===== src/rtl/prt_dptx_enc_pkg.sv =====
// prt_dptx_enc_pkg: shared constants for the DP TX 8b/10b encoder.
//   - C_SYM_W: width of one encoded line symbol
//   - 5b/6b and 3b/4b code tables in RD- form with their unbalanced flag
//   - valid K-code check and the line-order bit reversal helper
// Table literals are written in transmission order (abcdei / fghj, MSB = first bit).
package prt_dptx_enc_pkg;

  localparam int unsigned C_SYM_W  = 10;
  localparam logic [5:0]  C_K28_6B = 6'b001111;
  localparam logic [3:0]  C_A7_4B  = 4'b0111;

  // {unbalanced, abcdei} for D.x in RD- form
  function automatic logic [6:0] f_5b6b(input logic [4:0] x);
    case (x)
      5'd0:  return {1'b1, 6'b100111};
      5'd1:  return {1'b1, 6'b011101};
      5'd2:  return {1'b1, 6'b101101};
      5'd3:  return {1'b0, 6'b110001};
      5'd4:  return {1'b1, 6'b110101};
      5'd5:  return {1'b0, 6'b101001};
      5'd6:  return {1'b0, 6'b011001};
      5'd7:  return {1'b0, 6'b111000};
      5'd8:  return {1'b1, 6'b111001};
      5'd9:  return {1'b0, 6'b100101};
      5'd10: return {1'b0, 6'b010101};
      5'd11: return {1'b0, 6'b110100};
      5'd12: return {1'b0, 6'b001101};
      5'd13: return {1'b0, 6'b101100};
      5'd14: return {1'b0, 6'b011100};
      5'd15: return {1'b1, 6'b010111};
      5'd16: return {1'b1, 6'b011011};
      5'd17: return {1'b0, 6'b100011};
      5'd18: return {1'b0, 6'b010011};
      5'd19: return {1'b0, 6'b110010};
      5'd20: return {1'b0, 6'b001011};
      5'd21: return {1'b0, 6'b101010};
      5'd22: return {1'b0, 6'b011010};
      5'd23: return {1'b1, 6'b111010};
      5'd24: return {1'b1, 6'b110011};
      5'd25: return {1'b0, 6'b100110};
      5'd26: return {1'b0, 6'b010110};
      5'd27: return {1'b1, 6'b110110};
      5'd28: return {1'b0, 6'b001110};
      5'd29: return {1'b1, 6'b101110};
      5'd30: return {1'b1, 6'b011110};
      default: return {1'b1, 6'b101011};
    endcase
  endfunction

  // {unbalanced, fghj} for D.x.y in RD- form (primary .7)
  function automatic logic [4:0] f_3b4b(input logic [2:0] y);
    case (y)
      3'd0: return {1'b1, 4'b1011};
      3'd1: return {1'b0, 4'b1001};
      3'd2: return {1'b0, 4'b0101};
      3'd3: return {1'b0, 4'b1100};
      3'd4: return {1'b1, 4'b1101};
      3'd5: return {1'b0, 4'b1010};
      3'd6: return {1'b0, 4'b0110};
      default: return {1'b1, 4'b1110};
    endcase
  endfunction

  // {unbalanced, fghj} for K.x.y in RD- form; every K 4b code flips at RD+
  function automatic logic [4:0] f_k3b4b(input logic [2:0] y);
    case (y)
      3'd0: return {1'b1, 4'b1011};
      3'd1: return {1'b0, 4'b0110};
      3'd2: return {1'b0, 4'b1010};
      3'd3: return {1'b0, 4'b1100};
      3'd4: return {1'b1, 4'b1101};
      3'd5: return {1'b0, 4'b0101};
      3'd6: return {1'b0, 4'b1001};
      default: return {1'b1, 4'b0111};
    endcase
  endfunction

  // K28.0-7, K23.7, K27.7, K29.7, K30.7
  function automatic logic f_k_valid(input logic [7:0] dat);
    return (dat[4:0] == 5'd28) ||
           ((dat[7:5] == 3'd7) && ((dat[4:0] == 5'd23) || (dat[4:0] == 5'd27) ||
                                   (dat[4:0] == 5'd29) || (dat[4:0] == 5'd30)));
  endfunction

  // Table order (a at MSB) to bus order (a at bit 0)
  function automatic logic [C_SYM_W-1:0] f_rev10(input logic [C_SYM_W-1:0] v);
    logic [C_SYM_W-1:0] r;
    for (int unsigned n = 0; n < C_SYM_W; n++) r[n] = v[C_SYM_W-1-n];
    return r;
  endfunction

endpackage


===== src/rtl/prt_dptx_enc_if.sv =====
// prt_dp_tx_lnk_if: per-lane, per-symbol link bus into the 8b/10b encoder.
//   disp_ctl/disp_val/k : [lane][symbol] flags
//   dat                 : [lane][symbol] 8-bit symbol value (HGFEDCBA)
//   src modport drives the bus, snk modport consumes it.
interface prt_dp_tx_lnk_if #(
  parameter int unsigned P_LANES = 2,
  parameter int unsigned P_SPL   = 2
);
  logic [P_LANES-1:0][P_SPL-1:0]      disp_ctl;
  logic [P_LANES-1:0][P_SPL-1:0]      disp_val;
  logic [P_LANES-1:0][P_SPL-1:0]      k;
  logic [P_LANES-1:0][P_SPL-1:0][7:0] dat;

  modport src (output disp_ctl, disp_val, k, dat);
  modport snk (input  disp_ctl, disp_val, k, dat);
endinterface


===== src/rtl/prt_dptx_enc_sym.sv =====
// prt_dptx_enc_sym: combinational single-symbol 8b/10b encoder.
//   i_rd_in  : running disparity before this symbol (0 = RD-, 1 = RD+)
//   i_k      : control symbol request
//   i_dat    : symbol value HGFEDCBA
//   o_code   : 10-bit code, bit 0 = 'a' (first on the line)
//   o_rd_out : running disparity after this symbol
//   o_kerr   : i_k set with a value that is not a valid K code (encoded as data)
module prt_dptx_enc_sym
  import prt_dptx_enc_pkg::*;
(
  input  logic               i_rd_in,
  input  logic               i_k,
  input  logic [7:0]         i_dat,
  output logic [C_SYM_W-1:0] o_code,
  output logic               o_rd_out,
  output logic               o_kerr
);

  logic [4:0] w_x;
  logic [2:0] w_y;
  logic       w_kvalid, w_kuse, w_u6, w_u4, w_rd_mid, w_a7, w_inv6, w_inv4;
  logic [5:0] w_c6;
  logic [3:0] w_c4;

  always_comb begin
    w_x      = i_dat[4:0];
    w_y      = i_dat[7:5];
    w_kvalid = f_k_valid(i_dat);
    w_kuse   = i_k & w_kvalid;

    if (w_kuse && (w_x == 5'd28)) {w_u6, w_c6} = {1'b1, C_K28_6B};
    else                          {w_u6, w_c6} = f_5b6b(w_x);
    // D.7 is balanced but still has distinct RD-/RD+ forms
    w_inv6   = i_rd_in & (w_u6 | (w_x == 5'd7));
    w_rd_mid = i_rd_in ^ w_u6;

    // Alternate .7 avoids a run of five equal bits across the 6b/4b seam
    w_a7 = (w_y == 3'd7) &&
           (w_rd_mid ? ((w_x == 5'd11) || (w_x == 5'd13) || (w_x == 5'd14))
                     : ((w_x == 5'd17) || (w_x == 5'd18) || (w_x == 5'd20)));

    if (w_kuse) begin
      {w_u4, w_c4} = f_k3b4b(w_y);
      w_inv4       = w_rd_mid;
    end else if (w_a7) begin
      {w_u4, w_c4} = {1'b1, C_A7_4B};
      w_inv4       = w_rd_mid;
    end else begin
      {w_u4, w_c4} = f_3b4b(w_y);
      // D.x.3 is balanced but still has distinct RD-/RD+ forms
      w_inv4       = w_rd_mid & (w_u4 | (w_y == 3'd3));
    end

    o_code   = f_rev10({(w_inv6 ? ~w_c6 : w_c6), (w_inv4 ? ~w_c4 : w_c4)});
    o_rd_out = w_rd_mid ^ w_u4;
    o_kerr   = i_k & ~w_kvalid;
  end

endmodule


===== src/rtl/prt_dptx_enc.sv =====
// prt_dptx_enc: DP TX 8b/10b encoder stage, one running disparity per lane.
//   RST_IN       : async active-high reset (outputs 0, all RD = RD-)
//   CLK_IN       : clock
//   CTL_LANES_IN : 0 = 2 active lanes, 1 = 4 active lanes
//   LNK_SNK_IF   : link bus (disp_ctl/disp_val/k/dat per lane, per symbol)
//   PHY_DAT_OUT  : lane i symbol j at [(i*P_SPL+j)*10 +: 10], symbol 0 sent first
//   STA_KERR_OUT : per-lane pulse, invalid K code seen in that output cycle
// Latency is two clocks: input register, then encode + output register.
module prt_dptx_enc
  import prt_dptx_enc_pkg::*;
#(
  parameter int unsigned P_LANES = 2,
  parameter int unsigned P_SPL   = 2
)(
  input  logic                               RST_IN,
  input  logic                               CLK_IN,
  input  logic                               CTL_LANES_IN,
  prt_dp_tx_lnk_if.snk                       LNK_SNK_IF,
  output logic [P_LANES*P_SPL*C_SYM_W-1:0]   PHY_DAT_OUT,
  output logic [P_LANES-1:0]                 STA_KERR_OUT
);

  localparam int unsigned C_LANE_W = P_SPL * C_SYM_W;

  logic                                 r_lanes;
  logic [P_LANES-1:0][P_SPL-1:0]        r_disp_ctl, r_disp_val, r_k;
  logic [P_LANES-1:0][P_SPL-1:0][7:0]   r_dat;
  logic [P_LANES-1:0]                   r_rd;

  logic [P_LANES-1:0][C_LANE_W-1:0]     w_lane_code;
  logic [P_LANES-1:0]                   w_lane_rd, w_lane_kerr, w_lane_en;

  always_ff @(posedge CLK_IN or posedge RST_IN) begin
    if (RST_IN) begin
      r_lanes    <= 1'b0;
      r_disp_ctl <= '0;
      r_disp_val <= '0;
      r_k        <= '0;
      r_dat      <= '0;
    end else begin
      r_lanes    <= CTL_LANES_IN;
      r_disp_ctl <= LNK_SNK_IF.disp_ctl;
      r_disp_val <= LNK_SNK_IF.disp_val;
      r_k        <= LNK_SNK_IF.k;
      r_dat      <= LNK_SNK_IF.dat;
    end
  end

  // RD chains through the symbols of a lane in transmission order; a forced
  // disparity replaces the chained value for that symbol only.
  for (genvar i = 0; i < P_LANES; i++) begin : g_lane
    logic [P_SPL:0]   w_rd;
    logic [P_SPL-1:0] w_kerr;

    assign w_rd[0] = r_rd[i];

    for (genvar j = 0; j < P_SPL; j++) begin : g_sym
      logic w_rd_sel;
      assign w_rd_sel = r_disp_ctl[i][j] ? r_disp_val[i][j] : w_rd[j];

      prt_dptx_enc_sym u_sym (
        .i_rd_in  (w_rd_sel),
        .i_k      (r_k[i][j]),
        .i_dat    (r_dat[i][j]),
        .o_code   (w_lane_code[i][j*C_SYM_W +: C_SYM_W]),
        .o_rd_out (w_rd[j+1]),
        .o_kerr   (w_kerr[j])
      );
    end

    assign w_lane_rd[i]   = w_rd[P_SPL];
    assign w_lane_kerr[i] = |w_kerr;
  end

  // Lanes 0-1 are always active; lanes 2-3 follow the registered lane count.
  always_comb begin
    w_lane_en = '0;
    for (int unsigned i = 0; i < P_LANES; i++) w_lane_en[i] = (i < 2) || r_lanes;
  end

  always_ff @(posedge CLK_IN or posedge RST_IN) begin
    if (RST_IN) begin
      PHY_DAT_OUT  <= '0;
      STA_KERR_OUT <= '0;
      r_rd         <= '0;
    end else begin
      for (int unsigned i = 0; i < P_LANES; i++) begin
        if (w_lane_en[i]) begin
          PHY_DAT_OUT[i*C_LANE_W +: C_LANE_W] <= w_lane_code[i];
          STA_KERR_OUT[i]                     <= w_lane_kerr[i];
          r_rd[i]                             <= w_lane_rd[i];
        end else begin
          PHY_DAT_OUT[i*C_LANE_W +: C_LANE_W] <= '0;
          STA_KERR_OUT[i]                     <= 1'b0;
          r_rd[i]                             <= 1'b0;
        end
      end
    end
  end

endmodule


===== src/flat_wrapper.sv =====
// flat-port wrapper written by rule: the top's interface ports become plain ports
module prt_dptx_enc_flat import prt_dptx_enc_pkg::*;
#(
  parameter int unsigned P_LANES = 2,
  parameter int unsigned P_SPL   = 2
)
  (RST_IN, CLK_IN, CTL_LANES_IN, PHY_DAT_OUT, STA_KERR_OUT, LNK_SNK_IF_disp_ctl, LNK_SNK_IF_disp_val, LNK_SNK_IF_k, LNK_SNK_IF_dat);
  prt_dp_tx_lnk_if #(.P_LANES(P_LANES), .P_SPL(P_SPL)) LNK_SNK_IF_i ();
  input  logic RST_IN;
  input  logic CLK_IN;
  input  logic CTL_LANES_IN;
  output logic [P_LANES*P_SPL*C_SYM_W-1:0] PHY_DAT_OUT;
  output logic [P_LANES-1:0] STA_KERR_OUT;
  input wire logic [$bits(LNK_SNK_IF_i.disp_ctl)-1:0] LNK_SNK_IF_disp_ctl;
  input wire logic [$bits(LNK_SNK_IF_i.disp_val)-1:0] LNK_SNK_IF_disp_val;
  input wire logic [$bits(LNK_SNK_IF_i.k)-1:0] LNK_SNK_IF_k;
  input wire logic [$bits(LNK_SNK_IF_i.dat)-1:0] LNK_SNK_IF_dat;
  assign LNK_SNK_IF_i.disp_ctl = LNK_SNK_IF_disp_ctl;
  assign LNK_SNK_IF_i.disp_val = LNK_SNK_IF_disp_val;
  assign LNK_SNK_IF_i.k = LNK_SNK_IF_k;
  assign LNK_SNK_IF_i.dat = LNK_SNK_IF_dat;
  prt_dptx_enc #(.P_LANES(P_LANES), .P_SPL(P_SPL)) u_core (.RST_IN(RST_IN), .CLK_IN(CLK_IN), .CTL_LANES_IN(CTL_LANES_IN), .LNK_SNK_IF(LNK_SNK_IF_i), .PHY_DAT_OUT(PHY_DAT_OUT), .STA_KERR_OUT(STA_KERR_OUT));
endmodule

===== config.mk =====
export PLATFORM = asap7
export DESIGN_NAME = prt_dptx_enc_flat
export DESIGN_NICKNAME = d
export VERILOG_FILES = /design/src/rtl/prt_dptx_enc_pkg.sv /design/src/rtl/prt_dptx_enc_if.sv /design/src/rtl/prt_dptx_enc_sym.sv /design/src/rtl/prt_dptx_enc.sv /design/src/flat_wrapper.sv
export SDC_FILE = /design/constraint.sdc
export NUM_CORES = 1
export LEC_CHECK = 0
export ABC_AREA = 1
export ABC_CLOCK_PERIOD_IN_PS = 490
export BUFFER_PORTS_ARGS = -buffer_cell BUFx4_ASAP7_75t_R
export CAP_MARGIN = 20
export CELL_PAD_IN_SITES_DETAIL_PLACEMENT = 0
export CELL_PAD_IN_SITES_GLOBAL_PLACEMENT = 1
export CORE_ASPECT_RATIO = 0.75
export CORE_MARGIN = 3
export CORE_UTILIZATION = 42
export CORNER = WC
export DETAILED_ROUTE_END_ITERATION = 7
export HOLD_SLACK_MARGIN = 8.0
export PLACE_DENSITY_LB_ADDON = 0.1
export SYNTH_ARGS = -nofsm -noshare
export SYNTH_HDL_FRONTEND = slang
export SYNTH_SLANG_ARGS = --single-unit

===== constraint.sdc =====
# times in ps, capacitances in fF
create_clock -name CLK_IN -period 490 [get_ports CLK_IN]
set_input_delay 49 -clock CLK_IN [delete_from_list [all_inputs] [get_ports CLK_IN]]
set_output_delay 49 -clock CLK_IN [all_outputs]
set_load 5 [all_outputs]

Yosys cells after proc, flatten, opt, wreduce, memory -nomap -nowiden

Memories as Yosys holds them, arrays and structs flattened.
Cells that the tools add are included.

Reductions and logical operators: 50
Eq/ne operators: 76
Muxes and demuxes: 64
Bitwise operators: 44

Operators by type and width:

| operator                                                         | number |
|---|---|
| 5-bit case mux with 7 select lines                               | 8 |
| 5-bit == test (second input constant)                            | 32 |
| 5-bit by 4-bit == test with 1-bit output (second input constant) | 12 |
| 3-bit == test (second input constant)                            | 16 |
| 4-bit two-way mux                                                | 12 |
| 6-bit two-way mux                                                | 8 |
| 5-bit two-way mux                                                | 8 |
| 1-bit logical OR                                                 | 32 |
| 1-bit two-way mux                                                | 28 |
| 3-bit by 2-bit == test with 1-bit output (second input constant) | 8 |
| 6-bit NOT                                                        | 4 |
| 5-bit by 3-bit == test with 1-bit output (second input constant) | 4 |
| 1-bit bitwise AND                                                | 16 |
| 4-bit NOT                                                        | 4 |
| 3-bit by 1-bit == test with 1-bit output (second input constant) | 4 |
| 1-bit logical AND                                                | 12 |
| 3-bit zero test                                                  | 4 |
| 1-bit OR                                                         | 8 |
| 1-bit bitwise XOR                                                | 8 |
| 1-bit NOT                                                        | 4 |
| 2-bit OR reduction                                               | 2 |

Register bits after elaboration: 88
Output and inout bits: 42
Input port bits: 47
Memories kept: 4
ROM bits: 896

Memories:

| memory           | words | width | rd ports | clocked after Yosys merged registers in | wr ports | RTL line               | RTL |
|---|---|---|---|---|---|---|---|
| (name not given) | 32    | 7     | 1        | 0                                       | 0        | prt_dptx_enc_pkg.sv:14 | `case (x)` |
| (name not given) | 32    | 7     | 1        | 0                                       | 0        | prt_dptx_enc_pkg.sv:14 |  |
| (name not given) | 32    | 7     | 1        | 0                                       | 0        | prt_dptx_enc_pkg.sv:14 |  |
| (name not given) | 32    | 7     | 1        | 0                                       | 0        | prt_dptx_enc_pkg.sv:14 |  |

Logic depth before layout (Yosys ltp)

Gate-level depths: netlist (run 1).

Depth in word-level cells: 28
Gate-level depth with buffers: 15
Mapped depth without buffers: 14

Hierarchy

A second synthesis (run 1) with hierarchy kept.

Cell total of the unflattened synthesis: 689
Area, all modules: 92.452 um^2

Modules (own cells, without submodules):

| module                                                  | area each (um^2) | cells an instance | times used |
|---|---|---|---|
| prt_dptx_enc                                            | 38.637           | 186               | 1 |
| prt_dptx_enc_sym at u_core.g_lane[1].g_sym[0].u_sym ... | 13.180           | 124               | 2 |
| prt_dptx_enc_sym at u_core.g_lane[0].g_sym[0].u_sym     | 14.041           | 123               | 1 |
| prt_dptx_enc_sym at u_core.g_lane[0].g_sym[1].u_sym     | 13.414           | 132               | 1 |

Worst setup path before layout (run 1)

Ideal clock, no wire load.

Path type: register to register
Start point: register u_core.r_dat[11] in the netlist's numbering
End point: register u_core.PHY_DAT_OUT[16]
Period minus slack after synthesis: 554.1 ps
Path buffers: 0
Cell stages (with the launch flop): 11
Data required time: 455.3 ps
Slack: -64.1 ps
Arrival: 519.4 ps
Setup time: 34.7 ps
Cell sequence: DFFASRHQNx1 INVx1 OR4x1 AND3x1 OAI21x1 AO21x2 INVx1 OAI21x1 NAND2x2 OAI21x1 XOR2x2

Cells in the longest elaborated chain, start to end: 16
Elaborated cells on any way between the ends: 34

Ends and longest elaborated chain:

| element                                       | RTL line               | RTL |
|---|---|---|
| from (decl)                                   | prt_dptx_enc.sv:27     | `logic [P_LANES-1:0][P_SPL-1:0][7:0] r_dat;` |
| from (signal assigned)                        | prt_dptx_enc.sv:45     | `r_dat <= LNK_SNK_IF.dat;` |
| 5-bit == test                                 | prt_dptx_enc_pkg.sv:81 | `((dat[7:5] == 3'd7) && ((dat[4:0] == 5'd23) \|\| (dat[4:0] == 5'd27) \|\|` |
| 1-bit logical OR (2 in a row)                 | prt_dptx_enc_pkg.sv:81 |  |
| 1-bit logical OR                              | prt_dptx_enc_pkg.sv:82 | `(dat[4:0] == 5'd29) \|\| (dat[4:0] == 5'd30)));` |
| 1-bit logical AND                             | prt_dptx_enc_pkg.sv:81 |  |
| 1-bit logical OR                              | prt_dptx_enc_pkg.sv:80 | `return (dat[4:0] == 5'd28) \|\|` |
| 1-bit bitwise AND                             | prt_dptx_enc_sym.sv:29 | `w_kuse = i_k & w_kvalid;` |
| 1-bit logical AND                             | prt_dptx_enc_sym.sv:31 | `if (w_kuse && (w_x == 5'd28)) {w_u6, w_c6} = {1'b1, C_K28_6B};` |
| 1-bit two-way mux                             | prt_dptx_enc_sym.sv:31 |  |
| 1-bit bitwise XOR                             | prt_dptx_enc_sym.sv:35 | `w_rd_mid = i_rd_in ^ w_u6;` |
| 1-bit two-way mux                             | prt_dptx_enc_sym.sv:39 | `(w_rd_mid ? ((w_x == 5'd11) \|\| (w_x == 5'd13) \|\| (w_x == 5'd14))` |
| 1-bit logical AND                             | prt_dptx_enc_sym.sv:38 | `w_a7 = (w_y == 3'd7) &&` |
| 4-bit two-way mux                             | prt_dptx_enc_sym.sv:45 | `end else if (w_a7) begin` |
| 4-bit two-way mux                             | prt_dptx_enc_sym.sv:42 | `if (w_kuse) begin` |
| 4-bit NOT                                     | prt_dptx_enc_sym.sv:54 | `o_code = f_rev10({(w_inv6 ? ~w_c6 : w_c6), (w_inv4 ? ~w_c4 : w_c4)});` |
| 4-bit two-way mux (*)                         | prt_dptx_enc_sym.sv:54 |  |
| via u_core.g_lane[0].g_sym[1].u_sym.o_code[6] | prt_dptx_enc_sym.sv:14 | `output logic [C_SYM_W-1:0] o_code,` |
| to (signal, indexed assignment)               | prt_dptx_enc.sv:89     | `PHY_DAT_OUT[i*C_LANE_W +: C_LANE_W] <= w_lane_code[i];` |
| to (decl)                                     | prt_dptx_enc.sv:19     | `output logic [P_LANES*P_SPL*C_SYM_W-1:0] PHY_DAT_OUT,` |

Mark *: on every way through the listed nets, which the timed path passes. The rest lies on a longest branch.

Worst setup path in the final report (run 1)

Start point: register u_core.r_dat[2] in the netlist's numbering
End point: register u_core.PHY_DAT_OUT[16]

Cells in the longest elaborated chain, start to end: 23
Elaborated cells on any way between the ends: 41

Ends and longest elaborated chain:

| element                                       | RTL line |
|---|---|
| 5-bit == test                                 | prt_dptx_enc_pkg.sv:81 |
| 1-bit logical OR (2 in a row)                 | prt_dptx_enc_pkg.sv:81 |
| 1-bit logical OR                              | prt_dptx_enc_pkg.sv:82 |
| 1-bit logical AND                             | prt_dptx_enc_pkg.sv:81 |
| 1-bit logical OR                              | prt_dptx_enc_pkg.sv:80 |
| 1-bit bitwise AND                             | prt_dptx_enc_sym.sv:29 |
| 1-bit logical AND                             | prt_dptx_enc_sym.sv:31 |
| 1-bit two-way mux                             | prt_dptx_enc_sym.sv:31 |
| [... 7 more ...]                              | - |
| 1-bit bitwise XOR (*)                         | prt_dptx_enc_sym.sv:35 |
| 1-bit two-way mux                             | prt_dptx_enc_sym.sv:39 |
| 1-bit logical AND                             | prt_dptx_enc_sym.sv:38 |
| 4-bit two-way mux                             | prt_dptx_enc_sym.sv:45 |
| 4-bit two-way mux                             | prt_dptx_enc_sym.sv:42 |
| 4-bit NOT                                     | prt_dptx_enc_sym.sv:54 |
| 4-bit two-way mux (*)                         | prt_dptx_enc_sym.sv:54 |
| via u_core.g_lane[0].g_sym[1].u_sym.o_code[6] | prt_dptx_enc_sym.sv:14 |

Marked as above.

==> results of run 1 <==
-- metrics by stage --
| step | setup TNS [ps] | cells | setup slack (ps) | util (%) | hold WS, ps |
|---|---|---|---|---|---|
| global placement | -1244 | 1006 | -57.0 | 55.8 | 67.6 |
| finish | -1812 | 1176 | -79.4 | 63.2 | 34.6 |
| detailed placement | -1516 | 1006 | -70.6 | 55.8 | 67.6 |
| floorplan | -612 | 712 | -53.6 | - | 30.1 |
| CTS | -1884 | 1165 | -75.4 | 62.6 | 8.02 |
| global route | -2599 | 1176 | -103 | 63.2 | 24.2 |
-- worst max-delay path, cell delays in order (launching register included) --
cell	delay, ps
DFFASRHQNx1	117
INVx2	37
OAI21x1	37
INVx2	23
OAI21x1	21
AOI21x1	26
OAI21x1	26
NOR2x1	37
OAI21x1	24
AOI21x1	32
OAI21x1	32
NAND2x2	27
OAI21x1	38
XOR2x2	61
-- layout by cell type, fill, tap and decap left out, types with 2 or more instances in the layout --
master / instances
OA21x2: 28
INVx1: 104
XNOR2x2: 14
OAI22x1: 3
OAI21x1: 38
NOR2x1: 50
XOR2x1: 4
NAND2x1: 35
INVx3: 3
INVx5: 2
BUFx2: 261
INVx4: 5
AOI21x1: 30
NAND2x2: 11
XNOR2x1: 4
BUFx10: 2
BUFx4: 96
TIEHIx1: 88
AO21x2: 4
AO32x1: 10
OA211x2: 10
AO221x1: 2
BUFx3: 17
BUFx6f: 15
AO22x1: 4
NOR3x1: 2
DFFASRHQNx1: 88
AND3x1: 15
INVx2: 13
NOR2x2: 11
AO21x1: 45
OR3x1: 18
XOR2x2: 25
AND2x2: 22
-- what timing repair did --
item / in CTS / in global routing
resized for setup: 18 / 9
pin swaps: 28 / 21
setup buffers: 17 / 5
cloned: 2 / 0
hold buffers: 124 / 10
hold endpoints to repair: 84 / 10
endpoints found under the setup margin: 36 / 36
-- power breakdown --
group | switching, mW | internal [mW] | total, mW
combinational | 0.114 | 0.113 | 0.228
sequential | 0.00871 | 0.169 | 0.178
clock | 0.0590 | 0.0450 | 0.104
total | 0.182 | 0.327 | 0.510
-- sequential cells by signal, indices dropped and copies added (netlist names) --
signal,cells
u_core.r_dat,32
u_core.STA_KERR_OUT,2
u_core.r_k,4
u_core.PHY_DAT_OUT,40
u_core.r_disp_val,4
u_core.r_disp_ctl,4
u_core.r_rd,2
-- routing by layer --
layer | track usage [%] | vias to the layer above | part of all wire, %
M1 | - | 2808 | -
M2 | 10.8 | 3515 | 35
M3 | 11.6 | 241 | 51
M4 | 2.55 | 60 | 9.1
M5 | 1.57 | 0 | 4.0
M6 | 0 | 0 | 0
M7 | 0 | - | 0
-- final timing paths --
check                           slack (ps)                      to  cells past startpoint
worst max-delay path                   -79  u_core.PHY_DAT_OUT[16]                     13
worst min-delay path                    35         u_core.r_dat[1]                      4
worst max register to register         -79  u_core.PHY_DAT_OUT[16]                     13
worst min register to register         121  u_core.STA_KERR_OUT[1]                      2
max in group asynchronous              299  u_core.PHY_DAT_OUT[36]                      5
min in group asynchronous               38         u_core.r_dat[8]                      4
-- kinds of logic after synthesis --
| family | after synthesis |
|---|---|
| xor gates and xnor gates | 47 |
| and+or+nand+nor | 170 |
| other | 1 |
| buffers and inverters | 144 |
| DFF | 88 |
| AOI/OAI and AO/OA | 175 |
-- final cells by class --
| cell class | instances | area [µm²] |
|---|---|---|
| clock buffer | 12 | 1.40 |
| inverter | 124 | 5.88 |
| fill | 1028 | 71.4 |
| timing repair buffer | 380 | 31.6 |
| clock inverter | 4 | 0.612 |
| sequential | 88 | 33.4 |
| tie | 88 | 3.85 |
| tap | 88 | 2.57 |
| multi-input combinational | 392 | 43.1 |
==> run metrics, run 1 <==
status=complete, but fails checks; failing checks=setup timing; CTS Sinks=88; top-count cell post-synth=INVx1; FMAX=1760 MHz; worst min path class=input port to register; I/O pins=89; Diodes inserted=0; top_reg_cell synth=DFFASRHQNx1; routed wl M4=164 µm; WL M2=641 µm; top cells by count, synth=112 x INVx1, 88 x DFFASRHQNx1, 54 x NOR2x1; worst setup margin=-79.4 ps; CP Capture Type=register; Reg clk slew, reported paths=42 ps; post-synthesis sequential area ratio=39.7%; Adder-Cell Fraction of Synth Area=0%; Critical Path Source Type=register; Yosys warnings=1; Avg Inst Size Synth=0.135 µm²; Pleak=1250 nW; Final Setup Violations=35; crit path max fanout=4; core area=194 µm²; H-Tree Depth=3; Final Critical Period=569 ps; Clock Tree Buf Depth=2; synth unique cells=41; Area Growth Syn to Fin=45.5%; Reg-to-Reg Start=u_core.r_dat[2]; # nets final=1,130; fraction of the mapped netlist area in simple logic gates=19.0%; Placer Congestion=0.518; main combinational cell family by area after synthesis=compound AO/OA/AOI/OAI gates; CTS root buf=BUFx4; Placed Area=108 µm²; vias in the first global route=6,604; Num CTS Buffers=9; worst rel slew slack=48.9%; Crit Path Class=register to register; Final Instance Area=122 µm²; CP startpoint=u_core.r_dat[2]; Area contributors post-synth=DFFASRHQNx1 40%, INVx1 5.8%, NOR2x1 5.6%; via count=6,624; Starting DRT DRC Count=99; worst skew pair latency=98 ps; number of placement rows=44; routed wl M3=931 µm; Yosys reg bits=88; port buffer count=87; ys async rst share=100%; hold path start=LNK_SNK_IF_dat[1]; Arr. time, crit path=639 ps; Peak supply drop=2740 µV; complex-gate fraction of the synthesized area=22.4%; Total Routing Usage GR=5.47%; Power per Cell Area=4170 mW/mm²; ANT nets after route=0; Mapped Cells=625; skew final=7.29 ps; CTS tree=done; crit share post-route=116%; routed vias/inst=5.63; Worst Tran Pin Value=164 ps; Initial Utilization=43.4%; DRC violations left=0; top cell type's share of synthesized area=39.7%; Slew Viols, Final=0; DP HPWL=1.43 mm; largest net degree at the start of global routing=43; global-route wire length before repair=2.99 mm; first-pass iteration count of the detailed router=3; Synth area leader=DFFASRHQNx1; share of layout cells above drive strength 1=50.1%; routed len/inst=1.54 µm; unrepaired setup endpoints after global routing=true; xor/xnor share of the synthesized area=9.11%; Die W=22.3 µm; grt ovf=0; Die Ht=18.3 µm; Final Hold Vio Count=0; maxcap violations=0; Detailed Route WL=1.81 mm; Final Power=0.510 mW; area of the mapped netlist=84.1 µm²; die area=408 µm²; critical path data required time=559 ps
Note: power is estimated with default switching activity, not from simulation.
==> run 2: changes to the inputs <==
Settings changed: CORE_MARGIN 3 to 2, GPL_TIMING_DRIVEN from default to 0, RECOVER_POWER from default to 25.
==> run 2 against run 1 <==
Compared with the run above:
- the run ends with slew limit, setup timing unresolved
- worst setup slack got worse by 0.37 ps
- critical path depth increased by 2
- clock power is essentially flat
- design area fell by 4.1%
- wire length is 7.5% lower
- maximum frequency about the same
- highest routed layer unchanged
- sequential power is essentially flat
- largest power group unchanged
==> run metrics, run 2 (synthesis results as in run 1) <==
Final Setup Violations=36 (+2.9%); Peak supply drop=3240 µV (+18%); vias in the first global route=6,108 (-7.5%); # nets final=1,053 (-6.8%); critical path data required time=556 ps (-3 ps); routed len/inst=1.52 µm (-0.97%); Placed Area=100 µm² (-7.4%); Total Routing Usage GR=6.21% (+0.74 points); CTS root buf=BUFx4; Power per Cell Area=4310 mW/mm² (+3.5%); unrepaired setup endpoints after global routing=true; Clock Tree Buf Depth=2 (unchanged); worst setup margin=-79.8 ps (-0.365 ps); CTS tree=done; Initial Utilization=43.5% (+0.14 points); Starting DRT DRC Count=108 (+9.1%); core area=193 µm² (-0.33%); Die W=20.3 µm (-9.0%); Critical Path Source Type=register; Layout fillers=984 (-4.3%); status=complete, but fails checks; routed vias/inst=5.79 (+2.8%); Reg clk slew, reported paths=40 ps (-3 ps); FMAX=1760 MHz (about the same); DRC violations left=0 (unchanged); Detailed Route WL=1.68 mm (-7.5%); slowest stage delay, CP=107 ps (-10 ps); Die Ht=16.3 µm (-11%); die area=331 µm² (-19%); most flop-heavy register=u_core.PHY_DAT_OUT; Crit Path Class=register to register; skew final=7.68 ps (+0.392 ps); global-route wire length before repair=2.76 mm (-7.9%); port buffer count=87 (unchanged); share of layout cells above drive strength 1=46.1% (-4.0 points); worst skew pair latency=98 ps (about the same); worst min path class=input port to register; I/O pins=89 (unchanged); CTS Sinks=88 (unchanged); most frequent CP cell=NOR2x1; crit path max fanout=3 (-1); worst slack on hold paths=16.8 ps (-17.8 ps); most frequent cells in the layout=178 x BUFx2, 105 x INVx1, 96 x BUFx4; worst rel slew slack=-21.0% (-70 points); first-pass iteration count of the detailed router=4 (+1); max FFs per register=40 (unchanged); Arr. time, crit path=636 ps (-3 ps); CP max-delay cell=DFFASRHQNx1; Pleak=1180 nW (-5.6%); Final Hold Vio Count=0 (unchanged); DP HPWL=1.23 mm (-14%); grt ovf=0 (unchanged); commonest non-fill, non-tap cell in the layout=BUFx2; Area Growth Syn to Fin=39.6%; Placed Cells incl. Taps=889 (-12%); number of placement rows=44 (unchanged); Final Critical Period=570 ps (+0.365 ps); final std cells w/o fill=1,099 (-6.5%); Diodes inserted=0 (unchanged); Num CTS Buffers=9 (unchanged); maxcap violations=0 (unchanged); Placer Congestion=0.527 (+1.7%); largest net degree at the start of global routing=40 (-7.0%); Worst Tran Pin Value=387 ps (+223 ps); H-Tree Depth=3 (unchanged); top flop regs=u_core.PHY_DAT_OUT: 40 flops, u_core.r_dat: 32 flops; failing checks=slew limit, setup timing; via count=6,363 (-3.9%); CP Capture Type=register; Final Instance Area=117 µm² (-4.1%); post-place setup slack=-83.8 ps (-13.2 ps); Slew Viols, Final=27 (+27); critical-path cell list=BUFx3 > BUFx3 > INVx3 > NAND2x2 > NOR2x1 > AO21x1 > NOR2x1 > OR3x1 > AND2x2 > NOR2x2 > NOR2x1 > INVx1 > NAND2x1 > XOR2x2 > XOR2x2; ANT nets after route=0 (unchanged); crit share post-route=116% (about the same)
## run 2: critical path: cells and delay by family, from the launching register on
family                    cells  cell delay (ps)
buffers and inverters         4              107
AOI/OAI and AO/OA             1               33
DFF                           1              107
and+or+nand+nor               8              202
xor gates and xnor gates      2               90
## run 2: what timing repair did
action,in CTS,in global routing
pin swaps,33,33
hold endpoints to repair,68,24
gates cloned,0,1
setup endpoints to repair,36,36
gates resized for setup,18,4
setup buffers,45,17
hold buffers,108,24
## run 2: layout make-up
cell class,instances,area (µm²),area share (%)
tie cells,88,3.85,3.28
clock inverters,3,0.262,0.224
multi-input cells,392,43.0,36.6
inverters,124,5.82,4.96
clock buffers,13,1.65,1.40
flip-flops and latches,88,33.4,28.4
well taps,88,2.57,2.19
repair buffers,283,24.4,20.8
plain buffers,20,2.54,2.16
## run 2: through the flow
step                      utilization, %  TNS, ps  power [mW]
after detailed placement            51.9    -1669       0.379
after global placement              51.5   -11567       0.377
after CTS                           59.1    -1939       0.504
final                               60.8    -1988       0.506
after global routing                60.8    -2693       0.527
after floorplan                        -     -612       0.327
## run 2: layer usage
| layer | wire, µm | track usage (%) |
|---|---|---|
| M7 | 0 | 0 |
| M3 | 870 | 13.1 |
| M4 | 130 | 2.50 |
| M5 | 61 | 1.53 |
| M6 | 0 | 0 |
| M2 | 612 | 13.0 |
## run 2: power by group
part           internal (mW)  leakage (nW)  switching (mW)  total [mW]
clock                 0.0511          33.2          0.0560       0.107
combinational          0.109           921           0.111       0.221
sequential             0.169           223         0.00910       0.179
## run 2: worst paths after layout
path | start | to | slack [ps] | depth (start not counted)
worst min-delay path | LNK_SNK_IF_k[3] | u_core.r_k[3] | 17 | 3
worst max-delay path | u_core.r_dat[16] | u_core.PHY_DAT_OUT[28] | -80 | 15
worst max register to register | u_core.r_dat[16] | u_core.PHY_DAT_OUT[28] | -80 | 15
worst min register to register | u_core.r_k[0] | u_core.STA_KERR_OUT[0] | 130 | 2
min in group asynchronous | RST_IN | u_core.r_dat[10] | 109 | 4
max in group asynchronous | RST_IN | u_core.r_dat[27] | 189 | 5
